Note: the PDK is modified. The flow below ran on ASAP7 with modified .lib files, in which the cells' delays, pin capacitances and power were randomly rescaled. The results are therefore not those of the original ASAP7. The other PDK files (.lef, .gds, wire RC) are unchanged.

===== config.mk =====
export PLATFORM = asap7
export DESIGN_NAME = sdram_arbit_flat
export DESIGN_NICKNAME = d
export VERILOG_FILES = /design/src/rtl/sdram_arbit_if.sv /design/src/rtl/sdram_arbit.sv /design/src/flat_wrapper.sv
export SDC_FILE = /design/constraint.sdc
export NUM_CORES = 1
export LEC_CHECK = 0
export BC_NLDM_LIB_FILES = /design/modified/asap7sc7p5t_AO_RVT_FF_nldm_211120.lib /design/modified/asap7sc7p5t_INVBUF_RVT_FF_nldm_220122.lib /design/modified/asap7sc7p5t_OA_RVT_FF_nldm_211120.lib /design/modified/asap7sc7p5t_SIMPLE_RVT_FF_nldm_211120.lib /design/modified/asap7sc7p5t_SEQ_RVT_FF_nldm_220123.lib
export BUFFER_PORTS_ARGS = -buffer_cell BUFx2_ASAP7_75t_R
export CAP_MARGIN = 20
export CORE_UTILIZATION = 35
export CORNER = BC
export CTS_BUF_LIST = BUFx8_ASAP7_75t_R
export CTS_CLUSTER_SIZE = 8
export DETAILED_ROUTE_END_ITERATION = 7
export PLACE_DENSITY = 0.7
export SETUP_SLACK_MARGIN = 5.0
export SLEW_MARGIN = 30
export SYNTH_ARGS = -nofsm -noshare
export SYNTH_HDL_FRONTEND = slang
export SYNTH_SLANG_ARGS = --single-unit

===== constraint.sdc =====
# times in ps, capacitances in fF
create_clock -name sclk -period 380 [get_ports sclk]
set_input_delay 76 -clock sclk [delete_from_list [all_inputs] [get_ports sclk]]
set_output_delay 76 -clock sclk [all_outputs]
set_load 0.5 [all_outputs]

===== src/rtl/sdram_arbit_if.sv =====
// Signal bundle between the SDRAM command generators (init, refresh, write, read)
// and the command arbiter: request/end flags, per-stage buses, grants and SDRAM pins.
interface sdram_arbit_if;
    logic        flag_init_end;
    logic [3:0]  init_cmd;
    logic [11:0] init_addr;
    logic        flag_aref_ask;
    logic        flag_aref_end;
    logic [3:0]  aref_cmd;
    logic [11:0] aref_addr;
    logic        wr_ask;
    logic        flag_wr_end;
    logic [3:0]  wr_cmd;
    logic [11:0] wr_addr;
    logic [1:0]  wr_bank;
    logic        rd_ask;
    logic        flag_rd_end;
    logic [3:0]  rd_cmd;
    logic [11:0] rd_addr;
    logic [1:0]  rd_bank;
    logic        aref_en;
    logic        wr_en;
    logic        rd_en;
    logic [3:0]  sdram_cmd;
    logic [11:0] sdram_addr;
    logic [1:0]  sdram_bank;

    modport slave (
        input  flag_init_end, init_cmd, init_addr,
        input  flag_aref_ask, flag_aref_end, aref_cmd, aref_addr,
        input  wr_ask, flag_wr_end, wr_cmd, wr_addr, wr_bank,
        input  rd_ask, flag_rd_end, rd_cmd, rd_addr, rd_bank,
        output aref_en, wr_en, rd_en,
        output sdram_cmd, sdram_addr, sdram_bank
    );

    modport master (
        output flag_init_end, init_cmd, init_addr,
        output flag_aref_ask, flag_aref_end, aref_cmd, aref_addr,
        output wr_ask, flag_wr_end, wr_cmd, wr_addr, wr_bank,
        output rd_ask, flag_rd_end, rd_cmd, rd_addr, rd_bank,
        input  aref_en, wr_en, rd_en,
        input  sdram_cmd, sdram_addr, sdram_bank
    );
endinterface


===== src/rtl/sdram_arbit.sv =====
// SDRAM command arbiter: passes init through, then grants refresh/write/read one at a time.
// Define SDRAM_ARBIT_OUT_REG_EN to register the SDRAM pins (one extra cycle of latency).
module sdram_arbit #(
    parameter logic [3:0]  NOP_CMD   = 4'b0111,
    parameter logic [11:0] IDLE_ADDR = 12'd0
) (
    input  logic         sclk,
    input  logic         srst_n,
    sdram_arbit_if.slave arb
);

    typedef enum logic [2:0] {
        ST_INIT  = 3'd0,
        ST_ARBIT = 3'd1,
        ST_AREF  = 3'd2,
        ST_WRITE = 3'd3,
        ST_READ  = 3'd4
    } state_e;

    localparam logic LG_READ  = 1'b0;
    localparam logic LG_WRITE = 1'b1;

    state_e      state_q, state_d;
    logic        last_grant_q, last_grant_d;
    logic        aref_en_q, wr_en_q, rd_en_q;
    logic [3:0]  cmd_s;
    logic [11:0] addr_s;
    logic [1:0]  bank_s;

    // State, fairness bit and grant flops
    always_ff @(posedge sclk or negedge srst_n) begin
        if (!srst_n) begin
            state_q      <= ST_INIT;
            last_grant_q <= LG_READ;
            aref_en_q    <= 1'b0;
            wr_en_q      <= 1'b0;
            rd_en_q      <= 1'b0;
        end else begin
            state_q      <= state_d;
            last_grant_q <= last_grant_d;
            aref_en_q    <= (state_d == ST_AREF);
            wr_en_q      <= (state_d == ST_WRITE);
            rd_en_q      <= (state_d == ST_READ);
        end
    end

    // Next-state logic; every owner returns through ARBIT so the bus sees at least one NOP
    always_comb begin
        state_d      = state_q;
        last_grant_d = last_grant_q;
        case (state_q)
            ST_INIT: begin
                if (arb.flag_init_end) state_d = ST_ARBIT;
                else                   state_d = ST_INIT;
            end
            ST_ARBIT: begin
                if (arb.flag_aref_ask) begin
                    state_d = ST_AREF;
                end else if (arb.wr_ask && (!arb.rd_ask || (last_grant_q == LG_READ))) begin
                    state_d      = ST_WRITE;
                    last_grant_d = LG_WRITE;
                end else if (arb.rd_ask) begin
                    state_d      = ST_READ;
                    last_grant_d = LG_READ;
                end else begin
                    state_d = ST_ARBIT;
                end
            end
            ST_AREF: begin
                if (arb.flag_aref_end) state_d = ST_ARBIT;
                else                   state_d = ST_AREF;
            end
            ST_WRITE: begin
                if (arb.flag_wr_end) state_d = ST_ARBIT;
                else                 state_d = ST_WRITE;
            end
            ST_READ: begin
                if (arb.flag_rd_end) state_d = ST_ARBIT;
                else                 state_d = ST_READ;
            end
            default: begin
                state_d      = ST_INIT;
                last_grant_d = LG_READ;
            end
        endcase
    end

    // Bus mux: the current owner's command, address and bank
    always_comb begin
        cmd_s  = NOP_CMD;
        addr_s = IDLE_ADDR;
        bank_s = 2'd0;
        case (state_q)
            ST_INIT: begin
                cmd_s  = arb.init_cmd;
                addr_s = arb.init_addr;
            end
            ST_AREF: begin
                cmd_s  = arb.aref_cmd;
                addr_s = arb.aref_addr;
            end
            ST_WRITE: begin
                cmd_s  = arb.wr_cmd;
                addr_s = arb.wr_addr;
                bank_s = arb.wr_bank;
            end
            ST_READ: begin
                cmd_s  = arb.rd_cmd;
                addr_s = arb.rd_addr;
                bank_s = arb.rd_bank;
            end
            default: begin
                cmd_s  = NOP_CMD;
                addr_s = IDLE_ADDR;
                bank_s = 2'd0;
            end
        endcase
    end

    assign arb.aref_en = aref_en_q;
    assign arb.wr_en   = wr_en_q;
    assign arb.rd_en   = rd_en_q;

`ifdef SDRAM_ARBIT_OUT_REG_EN
    logic [3:0]  cmd_q;
    logic [11:0] addr_q;
    logic [1:0]  bank_q;

    // Pin register
    always_ff @(posedge sclk or negedge srst_n) begin
        if (!srst_n) begin
            cmd_q  <= NOP_CMD;
            addr_q <= IDLE_ADDR;
            bank_q <= 2'd0;
        end else begin
            cmd_q  <= cmd_s;
            addr_q <= addr_s;
            bank_q <= bank_s;
        end
    end

    assign arb.sdram_cmd  = cmd_q;
    assign arb.sdram_addr = addr_q;
    assign arb.sdram_bank = bank_q;
`else
    // Reset must force NOP at once even though INIT otherwise passes init_cmd straight through
    assign arb.sdram_cmd  = srst_n ? cmd_s  : NOP_CMD;
    assign arb.sdram_addr = srst_n ? addr_s : IDLE_ADDR;
    assign arb.sdram_bank = srst_n ? bank_s : 2'd0;
`endif

endmodule

===== src/flat_wrapper.sv =====
// flat-port wrapper written by rule: the top's interface ports become plain ports
module sdram_arbit_flat 
#(
    parameter logic [3:0]  NOP_CMD   = 4'b0111,
    parameter logic [11:0] IDLE_ADDR = 12'd0
)
  (sclk, srst_n, arb_flag_init_end, arb_init_cmd, arb_init_addr, arb_flag_aref_ask, arb_flag_aref_end, arb_aref_cmd, arb_aref_addr, arb_wr_ask, arb_flag_wr_end, arb_wr_cmd, arb_wr_addr, arb_wr_bank, arb_rd_ask, arb_flag_rd_end, arb_rd_cmd, arb_rd_addr, arb_rd_bank, arb_aref_en, arb_wr_en, arb_rd_en, arb_sdram_cmd, arb_sdram_addr, arb_sdram_bank);
  sdram_arbit_if arb_i ();
  input  logic sclk;
  input  logic srst_n;
  input wire logic [$bits(arb_i.flag_init_end)-1:0] arb_flag_init_end;
  input wire logic [$bits(arb_i.init_cmd)-1:0] arb_init_cmd;
  input wire logic [$bits(arb_i.init_addr)-1:0] arb_init_addr;
  input wire logic [$bits(arb_i.flag_aref_ask)-1:0] arb_flag_aref_ask;
  input wire logic [$bits(arb_i.flag_aref_end)-1:0] arb_flag_aref_end;
  input wire logic [$bits(arb_i.aref_cmd)-1:0] arb_aref_cmd;
  input wire logic [$bits(arb_i.aref_addr)-1:0] arb_aref_addr;
  input wire logic [$bits(arb_i.wr_ask)-1:0] arb_wr_ask;
  input wire logic [$bits(arb_i.flag_wr_end)-1:0] arb_flag_wr_end;
  input wire logic [$bits(arb_i.wr_cmd)-1:0] arb_wr_cmd;
  input wire logic [$bits(arb_i.wr_addr)-1:0] arb_wr_addr;
  input wire logic [$bits(arb_i.wr_bank)-1:0] arb_wr_bank;
  input wire logic [$bits(arb_i.rd_ask)-1:0] arb_rd_ask;
  input wire logic [$bits(arb_i.flag_rd_end)-1:0] arb_flag_rd_end;
  input wire logic [$bits(arb_i.rd_cmd)-1:0] arb_rd_cmd;
  input wire logic [$bits(arb_i.rd_addr)-1:0] arb_rd_addr;
  input wire logic [$bits(arb_i.rd_bank)-1:0] arb_rd_bank;
  output wire logic [$bits(arb_i.aref_en)-1:0] arb_aref_en;
  output wire logic [$bits(arb_i.wr_en)-1:0] arb_wr_en;
  output wire logic [$bits(arb_i.rd_en)-1:0] arb_rd_en;
  output wire logic [$bits(arb_i.sdram_cmd)-1:0] arb_sdram_cmd;
  output wire logic [$bits(arb_i.sdram_addr)-1:0] arb_sdram_addr;
  output wire logic [$bits(arb_i.sdram_bank)-1:0] arb_sdram_bank;
  assign arb_i.flag_init_end = arb_flag_init_end;
  assign arb_i.init_cmd = arb_init_cmd;
  assign arb_i.init_addr = arb_init_addr;
  assign arb_i.flag_aref_ask = arb_flag_aref_ask;
  assign arb_i.flag_aref_end = arb_flag_aref_end;
  assign arb_i.aref_cmd = arb_aref_cmd;
  assign arb_i.aref_addr = arb_aref_addr;
  assign arb_i.wr_ask = arb_wr_ask;
  assign arb_i.flag_wr_end = arb_flag_wr_end;
  assign arb_i.wr_cmd = arb_wr_cmd;
  assign arb_i.wr_addr = arb_wr_addr;
  assign arb_i.wr_bank = arb_wr_bank;
  assign arb_i.rd_ask = arb_rd_ask;
  assign arb_i.flag_rd_end = arb_flag_rd_end;
  assign arb_i.rd_cmd = arb_rd_cmd;
  assign arb_i.rd_addr = arb_rd_addr;
  assign arb_i.rd_bank = arb_rd_bank;
  assign arb_aref_en = arb_i.aref_en;
  assign arb_wr_en = arb_i.wr_en;
  assign arb_rd_en = arb_i.rd_en;
  assign arb_sdram_cmd = arb_i.sdram_cmd;
  assign arb_sdram_addr = arb_i.sdram_addr;
  assign arb_sdram_bank = arb_i.sdram_bank;
  sdram_arbit #(.NOP_CMD(NOP_CMD), .IDLE_ADDR(IDLE_ADDR)) u_core (.sclk(sclk), .srst_n(srst_n), .arb(arb_i));
endmodule

===== asap7_excerpts/config.mk =====
# Some lines of asap7/config.mk
# A value set with ?= is a default, which the design's own settings replace.
export DONT_USE_CELLS          = *x1p*_ASAP7* *xp*_ASAP7*
export DONT_USE_CELLS          += SDF* ICG*
export IO_PLACER_H             ?= M4
export IO_PLACER_V             ?= M5
export PLACE_DENSITY ?= 0.60
export MIN_ROUTING_LAYER       ?= M2
export MIN_CLK_ROUTING_LAYER   ?= M4
export MAX_ROUTING_LAYER       ?= M7

===== asap7_excerpts/tech.lef =====
# Some lines of asap7/lef/asap7_tech_1x_201209.lef
LAYER M1
  TYPE ROUTING ;
  DIRECTION VERTICAL ;
  PITCH 0.036 ;
  WIDTH 0.018 ;
END M1
LAYER M2
  TYPE ROUTING ;
  DIRECTION HORIZONTAL ;
  WIDTH 0.018 ;
  PITCH 0.045 0.036 ;
END M2
LAYER M3
  TYPE ROUTING ;
  DIRECTION VERTICAL ;
  PITCH 0.036 ;
  WIDTH 0.018 ;
END M3
LAYER M4
  TYPE ROUTING ;
  DIRECTION HORIZONTAL ;
  PITCH 0.048 ;
  WIDTH 0.024 ;
END M4
LAYER M5
  TYPE ROUTING ;
  DIRECTION VERTICAL ;
  PITCH 0.048 ;
  WIDTH 0.024 ;
END M5
LAYER M6
  TYPE ROUTING ;
  DIRECTION HORIZONTAL ;
  PITCH 0.064 ;
  WIDTH 0.032 ;
END M6
LAYER M7
  TYPE ROUTING ;
  DIRECTION VERTICAL ;
  PITCH 0.064 ;
  WIDTH 0.032 ;
  TYPE ROUTING ;
  DIRECTION VERTICAL ;
END M7
# Some lines of asap7/lef/asap7sc7p5t_28_R_1x_220121a.lef
SITE asap7sc7p5t
  CLASS CORE ;
  SIZE 0.054 BY 0.270 ;
END asap7sc7p5t

===== asap7_excerpts/setRC.tcl =====
# Some lines of asap7/setRC.tcl
# Resistance in kohm and capacitance in fF, per um of wire. Final timing uses extracted values instead.
set_layer_rc -layer M2 -resistance 4.62311E-02 -capacitance 1.84542E-01
set_layer_rc -layer M3 -resistance 3.63251E-02 -capacitance 1.53955E-01
set_layer_rc -layer M4 -resistance 2.03083E-02 -capacitance 1.89434E-01
set_layer_rc -layer M5 -resistance 1.93005E-02 -capacitance 1.71593E-01
set_layer_rc -layer M6 -resistance 1.18619E-02 -capacitance 1.76146E-01
set_layer_rc -layer M7 -resistance 1.25311E-02 -capacitance 1.47030E-01
set_wire_rc -signal -resistance 3.23151E-02 -capacitance 1.73323E-01
set_wire_rc -clock -resistance 5.13971E-02 -capacitance 1.44549E-01

===== asap7_excerpts/modified/cells.lib =====
/* modified .lib (not the original values) */
/* An excerpt, not the whole library; the values are the modified ones that the flow read. Cells:
   for some kinds of gate, the type with the most instances after synthesis of the first run. It
   also covers part of the worst setup path after layout of the first run. Some of that path's arcs
   have their delay table, with only the index points near the path's slews and loads. Further
   tables are examples, with their first few index points only. All files have the units and
   conditions of the first. Everything else is left out. */
/* /design/modified/asap7sc7p5t_AO_RVT_FF_nldm_211120.lib (modified) */
library (asap7sc7p5t_AO_RVT_FF_nldm_211120) {
  delay_model : table_lookup;
  capacitive_load_unit (1,ff);
  leakage_power_unit : "1pW";
  time_unit : "1ps";
  voltage_unit : "1V";
  nom_voltage : 0.77;
  lu_table_template (delay_template_7x7_x1) {
    variable_1 : input_net_transition;
    variable_2 : total_output_net_capacitance;
  }
  power_lut_template (power_template_7x7_x1) {
    variable_1 : input_transition_time;
    variable_2 : total_output_net_capacitance;
  }
  cell (AO21x1_ASAP7_75t_R) {
    area : 0.08748;
    leakage_power () {
      value : 113.181;
    }
    pin (Y) {
      direction : output;
      function : "(A1 * A2) + (B)";
      max_capacitance : 46.08;
      timing () {
        related_pin : "A1";
        timing_sense : positive_unate;
        timing_type : combinational;
        cell_rise (delay_template_7x7_x1) {
          index_1 ("5, 10");
          index_2 ("0.72, 1.44, 2.88");
          values ( \
            "12.0594, 14.2841, 18.2689", \
            "12.9181, 15.1464, 19.1259" \
          );
        }
      }
      internal_power () {
        related_pin : "B";
        when : "(!A1 * !A2)";
        rise_power (power_template_7x7_x1) {
          index_1 ("5, 10");
          index_2 ("0.72, 1.44, 2.88");
          values ( \
            "0.132037, 0.138248, 0.143635", \
            "0.125697, 0.130808, 0.136384" \
          );
        }
      }
    }
    pin (A1) {
      direction : input;
      capacitance : 0.688209;
    }
    pin (A2) {
      direction : input;
      capacitance : 0.703932;
    }
    pin (B) {
      direction : input;
      capacitance : 0.704254;
    }
  }
}
/* /design/modified/asap7sc7p5t_INVBUF_RVT_FF_nldm_220122.lib (modified) */
library (asap7sc7p5t_INVBUF_RVT_FF_nldm_211120) {
  lu_table_template (delay_template_7x7_x1) {
    variable_1 : input_net_transition;
    variable_2 : total_output_net_capacitance;
  }
  cell (BUFx2_ASAP7_75t_R) {
    area : 0.0729;
    leakage_power () {
      value : 137.426;
    }
    pin (Y) {
      direction : output;
      function : "A";
      max_capacitance : 92.16;
      timing () {
        related_pin : "A";
        timing_sense : positive_unate;
        timing_type : combinational;
        cell_fall (delay_template_7x7_x1) {
          index_1 ("5, 10, 20");
          index_2 ("1.44, 2.88, 5.76");
          values ( \
            "14.7346, 17.1661, 21.3631", \
            "16.5363, 18.9696, 23.1344", \
            "19.9745, 22.4173, 26.5851" \
          );
        }
      }
    }
    pin (A) {
      direction : input;
      capacitance : 0.588583;
    }
  }
  cell (BUFx3_ASAP7_75t_R) {
    area : 0.08748;
    pin (Y) {
      direction : output;
      function : "A";
      max_capacitance : 92.16;
      timing () {
        related_pin : "A";
        timing_sense : positive_unate;
        timing_type : combinational;
        cell_rise (delay_template_7x7_x1) {
          index_1 ("40, 80, 160");
          index_2 ("5.76, 11.52, 23.04");
          values ( \
            "26.4666, 32.3586, 43.6246", \
            "31.7558, 37.6703, 49.0039", \
            "38.562, 44.4628, 55.7198" \
          );
        }
      }
    }
    pin (A) {
      direction : input;
      capacitance : 0.707383;
    }
  }
  cell (INVx1_ASAP7_75t_R) {
    area : 0.04374;
    leakage_power () {
      value : 30.0069;
    }
    pin (Y) {
      direction : output;
      function : "!A";
      max_capacitance : 46.08;
    }
    pin (A) {
      direction : input;
      capacitance : 0.977714;
    }
  }
  cell (INVx3_ASAP7_75t_R) {
    area : 0.0729;
    pin (Y) {
      direction : output;
      function : "!A";
      max_capacitance : 92.16;
      timing () {
        related_pin : "A";
        timing_sense : negative_unate;
        timing_type : combinational;
        cell_fall (delay_template_7x7_x1) {
          index_1 ("40, 80");
          index_2 ("5.76, 11.52");
          values ( \
            "13.971, 20.4129", \
            "17.8442, 26.4585" \
          );
        }
      }
    }
    pin (A) {
      direction : input;
      capacitance : 2.80201;
    }
  }
}
/* /design/modified/asap7sc7p5t_OA_RVT_FF_nldm_211120.lib (modified) */
library (asap7sc7p5t_OA_RVT_FF_nldm_211120) {
  lu_table_template (delay_template_7x7_x1) {
    variable_1 : input_net_transition;
    variable_2 : total_output_net_capacitance;
  }
  cell (OA21x2_ASAP7_75t_R) {
    area : 0.10206;
    leakage_power () {
      value : 133.784;
    }
    pin (Y) {
      direction : output;
      function : "(A1 * B) + (A2 * B)";
      max_capacitance : 92.16;
      timing () {
        related_pin : "A2";
        timing_sense : positive_unate;
        timing_type : combinational;
        cell_fall (delay_template_7x7_x1) {
          index_1 ("5, 10, 20");
          index_2 ("1.44, 2.88");
          values ( \
            "24.8295, 28.4824", \
            "26.8832, 30.4612", \
            "31.2931, 34.8884" \
          );
        }
      }
    }
    pin (A1) {
      direction : input;
      capacitance : 0.723478;
    }
    pin (A2) {
      direction : input;
      capacitance : 0.758733;
    }
    pin (B) {
      direction : input;
      capacitance : 0.744496;
    }
  }
}
/* /design/modified/asap7sc7p5t_SIMPLE_RVT_FF_nldm_211120.lib (modified) */
library (asap7sc7p5t_SIMPLE_RVT_FF_nldm_250407) {
  lu_table_template (delay_template_7x7) {
    variable_1 : input_net_transition;
    variable_2 : total_output_net_capacitance;
  }
  power_lut_template (power_template_7x7) {
    variable_1 : input_transition_time;
    variable_2 : total_output_net_capacitance;
  }
  cell (AND2x2_ASAP7_75t_R) {
    area : 0.08748;
    cell_leakage_power : 67.6282;
    leakage_power () {
      value : 67.6282;
    }
    pin (Y) {
      direction : output;
      function : "(A * B)";
      max_capacitance : 92.16;
      timing () {
        related_pin : "B";
        timing_sense : positive_unate;
        timing_type : combinational;
        cell_fall (delay_template_7x7) {
          index_1 ("20, 40");
          index_2 ("1.44, 2.88");
          values ( \
            "23.2743, 26.0371", \
            "29.2387, 32.1763" \
          );
        }
      }
      internal_power () {
        related_pin : "B";
        rise_power (power_template_7x7) {
          index_1 ("5, 10, 20");
          index_2 ("1.44, 2.88");
          values ( \
            "0.66987, 0.692239", \
            "0.659741, 0.679294", \
            "0.646993, 0.659088" \
          );
        }
      }
    }
    pin (A) {
      direction : input;
      capacitance : 0.723875;
    }
    pin (B) {
      direction : input;
      capacitance : 0.738574;
    }
  }
  cell (NAND2x1_ASAP7_75t_R) {
    area : 0.08748;
    cell_leakage_power : 102.232;
    leakage_power () {
      value : 102.232;
    }
    pin (Y) {
      direction : output;
      function : "(!A) + (!B)";
      max_capacitance : 46.08;
      timing () {
        related_pin : "A";
        timing_sense : negative_unate;
        timing_type : combinational;
        cell_rise (delay_template_7x7) {
          index_1 ("5, 10");
          index_2 ("0.72, 1.44, 2.88");
          values ( \
            "9.22838, 11.6111, 16.2427", \
            "11.1788, 13.5758, 18.2389" \
          );
        }
      }
    }
    pin (A) {
      direction : input;
      capacitance : 1.19767;
    }
    pin (B) {
      direction : input;
      capacitance : 1.19941;
    }
  }
  cell (NOR2x1_ASAP7_75t_R) {
    area : 0.08748;
    cell_leakage_power : 55.0475;
    leakage_power () {
      value : 55.0475;
    }
    pin (Y) {
      direction : output;
      function : "(!A * !B)";
      max_capacitance : 46.08;
      timing () {
        related_pin : "A";
        timing_sense : negative_unate;
        timing_type : combinational;
        cell_rise (delay_template_7x7) {
          index_1 ("5, 10, 20");
          index_2 ("0.72, 1.44, 2.88");
          values ( \
            "6.0407, 7.72253, 11.012", \
            "7.12574, 8.86125, 12.1671", \
            "8.52362, 10.5928, 14.2662" \
          );
        }
      }
    }
    pin (A) {
      direction : input;
      capacitance : 1.52522;
    }
    pin (B) {
      direction : input;
      capacitance : 1.54587;
    }
  }
  cell (OR3x1_ASAP7_75t_R) {
    area : 0.08748;
    cell_leakage_power : 76.447;
    leakage_power () {
      value : 76.447;
    }
    pin (Y) {
      direction : output;
      function : "(A) + (B) + (C)";
      max_capacitance : 46.08;
      timing () {
        related_pin : "A";
        timing_sense : positive_unate;
        timing_type : combinational;
        cell_rise (delay_template_7x7) {
          index_1 ("5, 10");
          index_2 ("0.72, 1.44");
          values ( \
            "9.78582, 11.8248", \
            "11.1644, 13.2059" \
          );
        }
      }
    }
    pin (A) {
      direction : input;
      capacitance : 0.719065;
    }
    pin (B) {
      direction : input;
      capacitance : 0.674506;
    }
    pin (C) {
      direction : input;
      capacitance : 0.710895;
    }
  }
  cell (TIEHIx1_ASAP7_75t_R) {
    area : 0.04374;
    cell_leakage_power : 1.22808;
    leakage_power () {
      value : 1.22808;
    }
    pin (H) {
      direction : output;
      function : "1";
    }
  }
}
/* /design/modified/asap7sc7p5t_SEQ_RVT_FF_nldm_220123.lib (modified) */
library (asap7sc7p5t_SEQ_RVT_FF_nldm_220123) {
  lu_table_template (delay_template_7x7) {
    variable_1 : input_net_transition;
    variable_2 : total_output_net_capacitance;
  }
  power_lut_template (passive_power_template_7x1) {
    variable_1 : input_transition_time;
  }
  cell (DFFASRHQNx1_ASAP7_75t_R) {
    area : 0.37908;
    leakage_power () {
      value : 263.126;
    }
    pin (QN) {
      direction : output;
      function : "IQN";
      max_capacitance : 46.08;
      timing () {
        related_pin : "CLK";
        timing_sense : non_unate;
        timing_type : rising_edge;
        cell_rise (delay_template_7x7) {
          index_1 ("5, 10, 20");
          index_2 ("1.44, 2.88, 5.76");
          values ( \
            "55.4518, 63.4384, 76.6973", \
            "57.5414, 65.5318, 78.7879", \
            "61.2516, 69.2413, 82.5015" \
          );
        }
      }
    }
    pin (CLK) {
      direction : input;
      capacitance : 0.623908;
      internal_power () {
        when : "(!D * !RESETN * !SETN * !QN)";
        rise_power (passive_power_template_7x1) {
          index_1 ("5, 10, 20");
          values ( \
            "0.38133, 0.375812, 0.370468" \
          );
        }
      }
    }
    pin (D) {
      direction : input;
      capacitance : 0.773052;
    }
    pin (RESETN) {
      direction : input;
      capacitance : 0.995607;
    }
    pin (SETN) {
      direction : input;
      capacitance : 1.44393;
    }
    ff (IQN,IQNN) {
      clear : "!SETN";
      clocked_on : "CLK";
      next_state : "!D";
      preset : "!RESETN";
    }
  }
}

(results with the modified .lib)
# == Use of the excerpt's cells after synthesis of the first run ==
# synth_cell_usage
cell,n,area_um2
AND2x2,24,2.100
AO21x1,20,1.750
OA21x2,15,1.531
INVx1,7,0.306
DFFASRHQNx1,6,2.274
BUFx2,6,0.437
OR3x1,5,0.437
NAND2x1,4,0.350
BUFx3,2,0.175
INVx3,2,0.146
NOR2x1,1,0.087
TIEHIx1,1,0.044
other types (16),50,6.853
total,143,16.490

# == Slew, load and delay along the final worst setup path of the first run ==
# Extracted parasitics: loads include the wires, and delays are computed at the effective capacitance, not at the whole load.
# layout_launch
path_type,flip-flop to output port
launch_clock_arrival_ps,34.2
# layout_path_arcs
cell,arc,edges,input_wire_delay_ps,input_transition_ps,load_cap_fF,cell_delay_ps,out_arrival_ps
DFFASRHQNx1,CLK -> QN,rise -> rise,0.0,7.9,3.26,66.2,100.4
BUFx3,A -> Y,rise -> rise,0.3,41.2,17.44,36.6,137.3
INVx3,A -> Y,rise -> fall,1.4,45.4,8.54,17.3,155.9
AND3x4,C -> Y,fall -> fall,1.1,24.6,15.05,42.6,199.6
AND2x2,B -> Y,fall -> fall,4.2,35.8,0.88,26.8,230.6
OA21x2,A2 -> Y,fall -> fall,0.1,8.3,0.77,24.5,255.2
BUFx2,A -> Y,fall -> fall,0.1,10.9,0.97,16.0,271.3
# layout_path_end
arrival_time_ps,271.4
t_required_ps,304.0
slack_ps,32.6

(results with the modified .lib)
==> impl_results.md, run 1 <==
- Status: completed
- Initial DRC count: 16
- Hold_buf cts: 0
- XOR/XNOR Fraction of Synth Area: 0
- Power density over the cells: 15200 nW/um^2
- GRT Total Usage: 0.0798
- Sequential Area: 2.27 sq um
- Slew headroom: 0.709
- Sequential area share after synthesis: 0.138
- H-tree levels: 1
- Post-Route Skew: 0.458 ps
- Die Height: 8.86 um
- Ant. Diodes: 0
- Area growth syn-to-layout: 49.5%
- Seq pwr share: 0.129
- Row cnt: 25
- Startpoint types: register
- GRT Max-Usage Layer: M2
- Post-route clock period utilization: 0.914
- M3 usage: 0.140
- Number of vias per cell: 6.10
- Final WS setup: 32.6 ps
- Setup tns final: 0 ps
- WL/cell: 1.74 um
- DRC errors left: 0
- Net Sw Frac: 0.404
- Final Util: 0.537
- Synthesized cell area: 16.5 sq um
- Worst Path Arrival: 271 ps
- GRT M4 Usage: 0.0772
- FF+latch count, synth: 6
- FMAX: 2880 MHz
- Starting Density: 0.359
- Die X: 8.86 um
- Pin count of the biggest net entering global routing: 24
- CP endpoint kind: output pin
- Combinational share of power: 0.760
- Clock latency on the worst-skew pair: 34 ps
- Input/output buffers: 97
- Max-slew violation count: 0
- Clock sinks: 6
- Power share of the clock group: 0.111
- Leak pwr: 19.3 nW
- Fillers: 278
- GR M2 Demand/Resource: 0.144
- Clock root buffer: BUFx8
- Vias: 1774
- Grt ovf: 0
- RSZ-0062 raised after global routing: false
- Net count, final: 320
- Deepest clock path buffer count: 2
- Area of the multi-input gates: 12.0 sq um
- Fin cells: 291
- Compound-cell area share of the yosys netlist: 0.400
- Area share of fa/ha/maj cells after synthesis: 0
- Core area: 45.9 sq um
- Global placement routability congestion: 0.552
- Final setup viols: 0
- Simple-Gate Fraction of Synth Area: 0.326
- Synth cell types: 28
- Internal: 0.223 mW
- Vias in the first global route: 1832
- Hold Crit Class: primary input to async pin
- CTS resizes: 0
- Syn Area/Cell: 0.115 sq um
- Sw Pwr: 0.152 mW
- Fin crit period: 347 ps
- Final hold violation count: 0
- Crit path max fanout: 19
- DIE AREA: 78.6 sq um
- Fraction of layout instances using a drive strength above 1: 0.672
- Max Cap Violations: 0
- DP Worst Slack: 72.0 ps
- Slew @ Worst Pin: 93.2 ps
- Post-CTS Setup Inserts: 0
- First drt pass iteration count: 3
- Cell count after synthesis: 143
- First-pass GRT wire length: 805 um
- CTS tree: built
- DRT antenna net count: 0
- Ports: 98
- Worst Path Required: 304 ps
- Peak supply drop: 3050 uV
- Num CTS Buffers: 3
- Final wirelength: 507 um
- Yosys warnings: 1
- Largest family of logic cells by synthesized area: compound AO/OA/AOI/OAI gates
- Critical path class: register to output pin
- Placed cell count: 288
- CTS clock-pin slew for the worst setup and hold paths: 8 ps
- DPL Wire Length: 420 um
-- final timing paths --
| path | from | slack [ps] | to | depth (start not counted) |
|---|---|---|---|---|
| hold / removal | srst_n | 46 | u_core.arb.aref_en | 1 |
| max in group asynchronous | srst_n | 316 | u_core.state_q[1] | 1 |
| setup / recovery | u_core.state_q[0] | 33 | arb_sdram_addr[0] | 6 |
| setup reg to reg | u_core.arb.rd_en | 137 | u_core.arb.wr_en | 4 |
| hold reg to reg | u_core.last_grant_q | 69 | u_core.last_grant_q | 2 |
| min in group sclk | arb_flag_rd_end | 57 | u_core.arb.rd_en | 3 |
-- flip-flops by register name, indices dropped and copies added (netlist names) --
register / count
u_core.arb.wr_en: 1
u_core.last_grant_q: 1
u_core.arb.aref_en: 1
u_core.arb.rd_en: 1
u_core.state_q: 2
-- power groups by stage --
stage / Clock (mW) / Combinational (mW) / Sequential, mW
after detailed placement: 0 / 0.286 / 0.0490
after global routing: 0.0436 / 0.298 / 0.0493
final: 0.0416 / 0.285 / 0.0484
after CTS: 0.0420 / 0.287 / 0.0486
after global placement: 0 / 0.285 / 0.0487
after floorplan: 0 / 0.232 / 0.0524
-- worst max-delay path, cell delays in order, from the launching register on --
cell and delay [ps]:
DFFASRHQNx1 66, BUFx3 37, INVx3 17, AND3x4 43, AND2x2 27, OA21x2 24, BUFx2 16
-- layout by cell type, fill, tap and decap left out --
cell	n
AND2x2	24
OA33x2	1
BUFx3	5
BUFx6f	1
AND3x4	2
AO21x1	20
AO32x1	13
AND5x1	2
BUFx2	97
AO22x1	5
DFFASRHQNx1	6
BUFx8	3
OA211x2	1
AND3x1	1
INVx3	2
INVx2	1
OA21x2	15
TIEHIx1	6
OR5x1	1
AOI21x1	2
NAND2x1	4
OAI21x1	3
AND4x1	1
AND2x4	10
NOR2x1	1
AO221x1	2
OR3x1	5
INVx1	7
-- layout make-up --
type | count | area share
tie cells | 6 | 0.0106
well taps | 50 | 0.0591
inverters | 10 | 0.0207
flip-flops and latches | 6 | 0.0923
repair buffers | 103 | 0.310
multi-input cells | 113 | 0.486
clock buffers | 3 | 0.0213
-- per-layer routing --
metal / share of wire / routed length [um] / up-vias
M1: - / - / 715
M2: 0.31 / 157 / 857
M3: 0.41 / 210 / 160
M4: 0.19 / 96 / 42
M5: 0.083 / 42 / 0
M6: 0 / 0 / 0
M7: 0 / 0 / -
-- logic make-up after synthesis --
family / after synthesis
other cells: 1
compound gates: 62
simple gates: 51
flops: 6
buf+inv: 23
-- synth_stat cells, drive strengths merged --
cell type  instances  area, sq um
OR5                1        0.117
AO22               5        0.656
AND3               3        0.496
AND5               2        0.233
AO32              13         1.52
NOR2               1       0.0875
AOI21              2        0.233
DFFASRHQN          6         2.27
OR3                5        0.437
OAI21              3        0.350
TIEHI              1       0.0437
OA33               1        0.146
OA211              1        0.117
AND4               1        0.102
AND2              34         3.56
BUF               13         1.69
INV               10        0.510
NAND2              4        0.350
OA21              15         1.53
AO21              20         1.75
AO221              2        0.292
-- per-stage QoR --
step | total power [mW] | hold slack (ps) | cell area (sq um)
floorplan | 0.284 | 52.8 | 16.7
global placement | 0.334 | 68.3 | 24.1
detailed placement | 0.335 | 68.4 | 24.1
CTS | 0.377 | 46.1 | 24.7
global route | 0.391 | 46.3 | 24.7
finish | 0.375 | 45.6 | 24.7
(Power assumes the default switching activity.)
==> run 2, diff against run 1 <==
- clock period: 380 -> 393 ps (I/O delays scaled with it)
(results with the modified .lib)
==> run 2 against run 1 <==
Clock skew up 0.43 ps. Register-to-register slack better by 9 ps. Non-clock buffer count down 2. Critical endpoint is now arb_sdram_addr[10].
==> impl_results.md, run 2 (synthesis results as in run 1) <==
- Status: completed
- Internal: 0.216 mW
- Max-slew violation count: 0
- CP endpoint kind: output pin
- Clock root buffer: BUFx8
- Leak pwr: 18.6 nW
- GRT Total Usage: 0.0795
- Setup tns final: 0 ps
- Max Cap Violations: 0
- Final hold violation count: 0
- DP Worst Slack: 82.3 ps
- Startpoint types: register
- GRT Max-Usage Layer: M2
- Seq pwr share: 0.138
- FMAX: 2840 MHz
- Die X: 8.86 um
- Peak supply drop: 2450 uV
- GRT M4 Usage: 0.0766
- Die Height: 8.86 um
- Net count, final: 318
- Power density over the cells: 14800 nW/um^2
- Fin cells: 289
- DPL Wire Length: 400 um
- Initial DRC count: 27
- Number of vias per cell: 6.00
- CTS resizes: 0
- Global placement routability congestion: 0.544
- Fin crit period: 352 ps
- Post-route clock period utilization: 0.896
- Levels on crit path: 6
- Placed cell count: 286
- Most frequent cells in the layout: BUFx2 (97), AND2x2 (24), AO21x1 (20)
- First-pass GRT wire length: 797 um
- First drt pass iteration count: 3
- CTS clock-pin slew for the worst setup and hold paths: 8 ps
- Crit-path leading delay family: buffers and inverters
- Final Util: 0.532
- Input/output buffers: 97
- Fraction of layout instances using a drive strength above 1: 0.669
- Cell area after layout: 24.4 sq um
- Area growth syn-to-layout: 48.1%
- Crit path max fanout: 27
- Post-Route Skew: 0.889 ps
- DIE AREA: 78.6 sq um
- Post-CTS Setup Inserts: 0
- Largest register FFs: 2
- Deepest clock path buffer count: 2
- Grt ovf: 0
- Hold_buf cts: 0
- Worst Path Required: 314 ps
- Critical-path cell list: BUFx3, INVx2, AO21x1, AO32x1, OA21x2, BUFx2
- Ant. Diodes: 0
- Vias: 1733
- Worst Path Arrival: 273 ps
- Slowest CP cell: DFFASRHQNx1
- H-tree levels: 1
- Area after DPL: 23.9 sq um
- Slowest stage delay, CP: 52 ps
- Core area: 45.9 sq um
- Clock sinks: 6
- Slew @ Worst Pin: 101 ps
- GR M2 Demand/Resource: 0.149
- M3 usage: 0.132
- Vias in the first global route: 1807
- Fillers: 274
- R2R Setup Slk: 146 ps
- Net Sw Frac: 0.404
- CTS tree: built
- DRT antenna net count: 0
- R2R depth: 5
- Sw Pwr: 0.146 mW
- Ports: 98
- DRC errors left: 0
- Final Power: 0.362 mW
- Top reg by flops: u_core.state_q
- Worst hold slack: 47.7 ps
- Pin count of the biggest net entering global routing: 28
- Clock latency on the worst-skew pair: 35 ps
- Leading cell type in the layout, fill and taps excluded: BUFx2
- WL/cell: 1.72 um
- Slew headroom: 0.684
- Final wirelength: 496 um
- RSZ-0062 raised after global routing: false
- Final setup viols: 0
- Combinational share of power: 0.750
- Num CTS Buffers: 3
- Buffers and inverters on the worst path: 3
- Starting Density: 0.359
- Power share of the clock group: 0.112
- Hold Crit Class: primary input to async pin
- Critical path class: register to output pin
- Final WS setup: 40.9 ps
- Row cnt: 25
## run 2: path summary, 6_finish.rpt
check / start / endpoint
worst max-delay path: u_core.arb.rd_en / arb_sdram_addr[10]
worst min-delay path: srst_n / u_core.state_q[1]
worst max register to register: u_core.arb.rd_en / u_core.arb.wr_en
worst min register to register: u_core.last_grant_q / u_core.last_grant_q
max in group asynchronous: srst_n / u_core.arb.rd_en
min in group sclk: arb_flag_rd_end / u_core.arb.rd_en
## run 2: power groups by stage
| stage | Combinational, mW | Sequential, mW | Clock [mW] |
|---|---|---|---|
| 2_1_floorplan | 0.224 | 0.0506 | 0 |
| 5_1_grt | 0.284 | 0.0506 | 0.0424 |
| 4_1_cts | 0.273 | 0.0499 | 0.0408 |
| 3_5_place_dp | 0.272 | 0.0504 | 0 |
| 6_report | 0.271 | 0.0498 | 0.0407 |
| 3_3_place_gp | 0.272 | 0.0504 | 0 |
## run 2: layout make-up
class	count	area [sq um]	share of cell area
tap	50	1.46	0.0597
clock buffer	3	0.525	0.0215
multi-input combinational	113	12.0	0.490
tie	6	0.262	0.0107
inverter	10	0.510	0.0209
timing repair buffer	101	7.42	0.304
sequential	6	2.27	0.0931
## run 2: layer usage
layer / routed length [um] / up-vias
M1: - / 711
M2: 160 / 810
M3: 187 / 161
M4: 103 / 51
M5: 44 / 0
M6: 0 / 0
M7: 0 / -
==> run 3, diff against run 2 <==
- ABC_CLOCK_PERIOD_IN_PS: default -> 393
- BUFFER_PORTS_ARGS: -buffer_cell BUFx2_ASAP7_75t_R -> -buffer_cell BUFx4_ASAP7_75t_R
(results with the modified .lib)
==> run 3 against run 2 <==
Register-to-register slack improved by 3 ps. Worst setup slack got worse by 4.0 ps. Combinational power rose by 8.1%. Sequential power rose by 2%. Flip-flop and latch count did not move. Total power rose by 6.1%.
==> impl_results.md, run 3 (synthesis results as in run 1) <==
- Seq pwr share: 0.133
- CP endpoint kind: output pin
- R2R depth: 5
- Initial DRC count: 17
- Crit path max fanout: 20
- FMAX: 2810 MHz
- Input/output buffers: 97
- H-tree levels: 1
- Top reg by flops: u_core.state_q
- Power share of the clock group: 0.105
- Hold Crit Class: primary input to async pin
- Area growth syn-to-layout: 65.3%
- Area after DPL: 26.7 sq um
- Startpoint types: register
- Final wirelength: 523 um
- Reg-to-Reg End: u_core.arb.wr_en
- RSZ-0062 raised after global routing: false
- Max-slew violation count: 0
- Global placement routability congestion: 0.565
- Final WS setup: 37.0 ps
- DPL Wire Length: 427 um
- CTS tree: built
- Setup crit start: u_core.state_q[0]
- Fin cells: 289
- Row cnt: 25
- Leak pwr: 23.8 nW
- DIE AREA: 78.6 sq um
- Vias: 1734
- CTS resizes: 0
- Worst Path Arrival: 277 ps
- Deepest clock path buffer count: 2
- First-pass GRT wire length: 817 um
- Pin count of the biggest net entering global routing: 24
- Die X: 8.86 um
- Post-Route Skew: 0.693 ps
- First drt pass iteration count: 3
- Vias in the first global route: 1757
- Internal: 0.237 mW
- Post-CTS Setup Inserts: 0
- Largest register FFs: 2
- Core area: 45.9 sq um
- DRC errors left: 0
- Final setup viols: 0
- Setup tns final: 0 ps
- Grt ovf: 0
- R2R Setup Slk: 149 ps
- Status: completed
- Post-route clock period utilization: 0.906
- FF-to-FF Start: u_core.arb.rd_en
- DP Worst Slack: 81.3 ps
- Net count, final: 318
- GRT Total Usage: 0.0828
- Number of vias per cell: 6.00
- Leading cell type in the layout, fill and taps excluded: BUFx4
- Ports: 98
- Critical path class: register to output pin
- Worst Path Required: 314 ps
- Net Sw Frac: 0.382
- WL/cell: 1.81 um
- Max Cap Violations: 0
- Hold_buf cts: 0
- Sw Pwr: 0.147 mW
- Clock latency on the worst-skew pair: 35 ps
- DRT antenna net count: 0
- Placed cell count: 286
- Cell area after layout: 27.3 sq um
- Combinational share of power: 0.762
- Ant. Diodes: 0
- CTS clock-pin slew for the worst setup and hold paths: 8 ps
- Slew @ Worst Pin: 102 ps
- Peak supply drop: 2680 uV
- Clock sinks: 6
- Most frequent cells in the layout: BUFx4 (97), AND2x2 (24), AO21x1 (20)
- Fraction of layout instances using a drive strength above 1: 0.669
- Power density over the cells: 14100 nW/um^2
- Slew headroom: 0.682
- Starting Density: 0.359
- Final hold violation count: 0
- Die Height: 8.86 um
- Fin crit period: 356 ps
- Clock root buffer: BUFx8
- Num CTS Buffers: 3
## run 3: metal layers
layer / global-route usage / vias to the layer above / wire length [um] / part of all wire
M1: - / 711 / - / -
M2: 0.156 / 830 / 175 / 0.33
M3: 0.150 / 146 / 219 / 0.42
M4: 0.0650 / 47 / 85 / 0.16
M5: 0.0365 / 0 / 42 / 0.080
M6: 0 / 0 / 0 / 0
M7: 0 / - / 0 / 0
## run 3: worst max path at each step
stage                               to  slack [ps]  cells after the start
detailed placement   arb_sdram_addr[4]          81                      6
global placement     arb_sdram_addr[4]          83                      6
floorplan           arb_sdram_addr[10]         123                      5
CTS                  arb_sdram_addr[3]          44                      6
global route         arb_sdram_addr[3]          29                      6
finish               arb_sdram_addr[3]          37                      6
## run 3: final cells by class
class / instances / area [sq um]
multi-input cells: 113 / 12.0
tie cells: 6 / 0.262
flip-flops and latches: 6 / 2.27
well taps: 50 / 1.46
fillers: 259 / 18.7
repair buffers: 101 / 10.2
inverters: 10 / 0.510
clock buffers: 3 / 0.525
## run 3: power by group through the flow
stage	sequential [mW]	clock (mW)	combinational, mW
finish	0.0509	0.0404	0.293
global route	0.0516	0.0421	0.305
floorplan	0.0506	0	0.224
detailed placement	0.0514	0	0.294
CTS	0.0510	0.0410	0.294
global placement	0.0511	0	0.293
## run 3: per-stage QoR
| stage | hold WS, ps | util | total power [mW] |
|---|---|---|---|
| 5_1_grt | 46.5 | 0.593 | 0.399 |
| 3_3_place_gp | 68.4 | 0.582 | 0.344 |
| 2_1_floorplan | 55.4 | - | 0.275 |
| 4_1_cts | 46.8 | 0.593 | 0.386 |
| 6_report | 45.5 | 0.593 | 0.384 |
| 3_5_place_dp | 70.0 | 0.582 | 0.345 |
## run 3: critical path, stage by stage (launching register included)
cell and delay, ps:
DFFASRHQNx1 62, BUFx3 34, INVx3 18, AND3x4 42, AND2x2 27, OA21x2 24, BUFx4 20
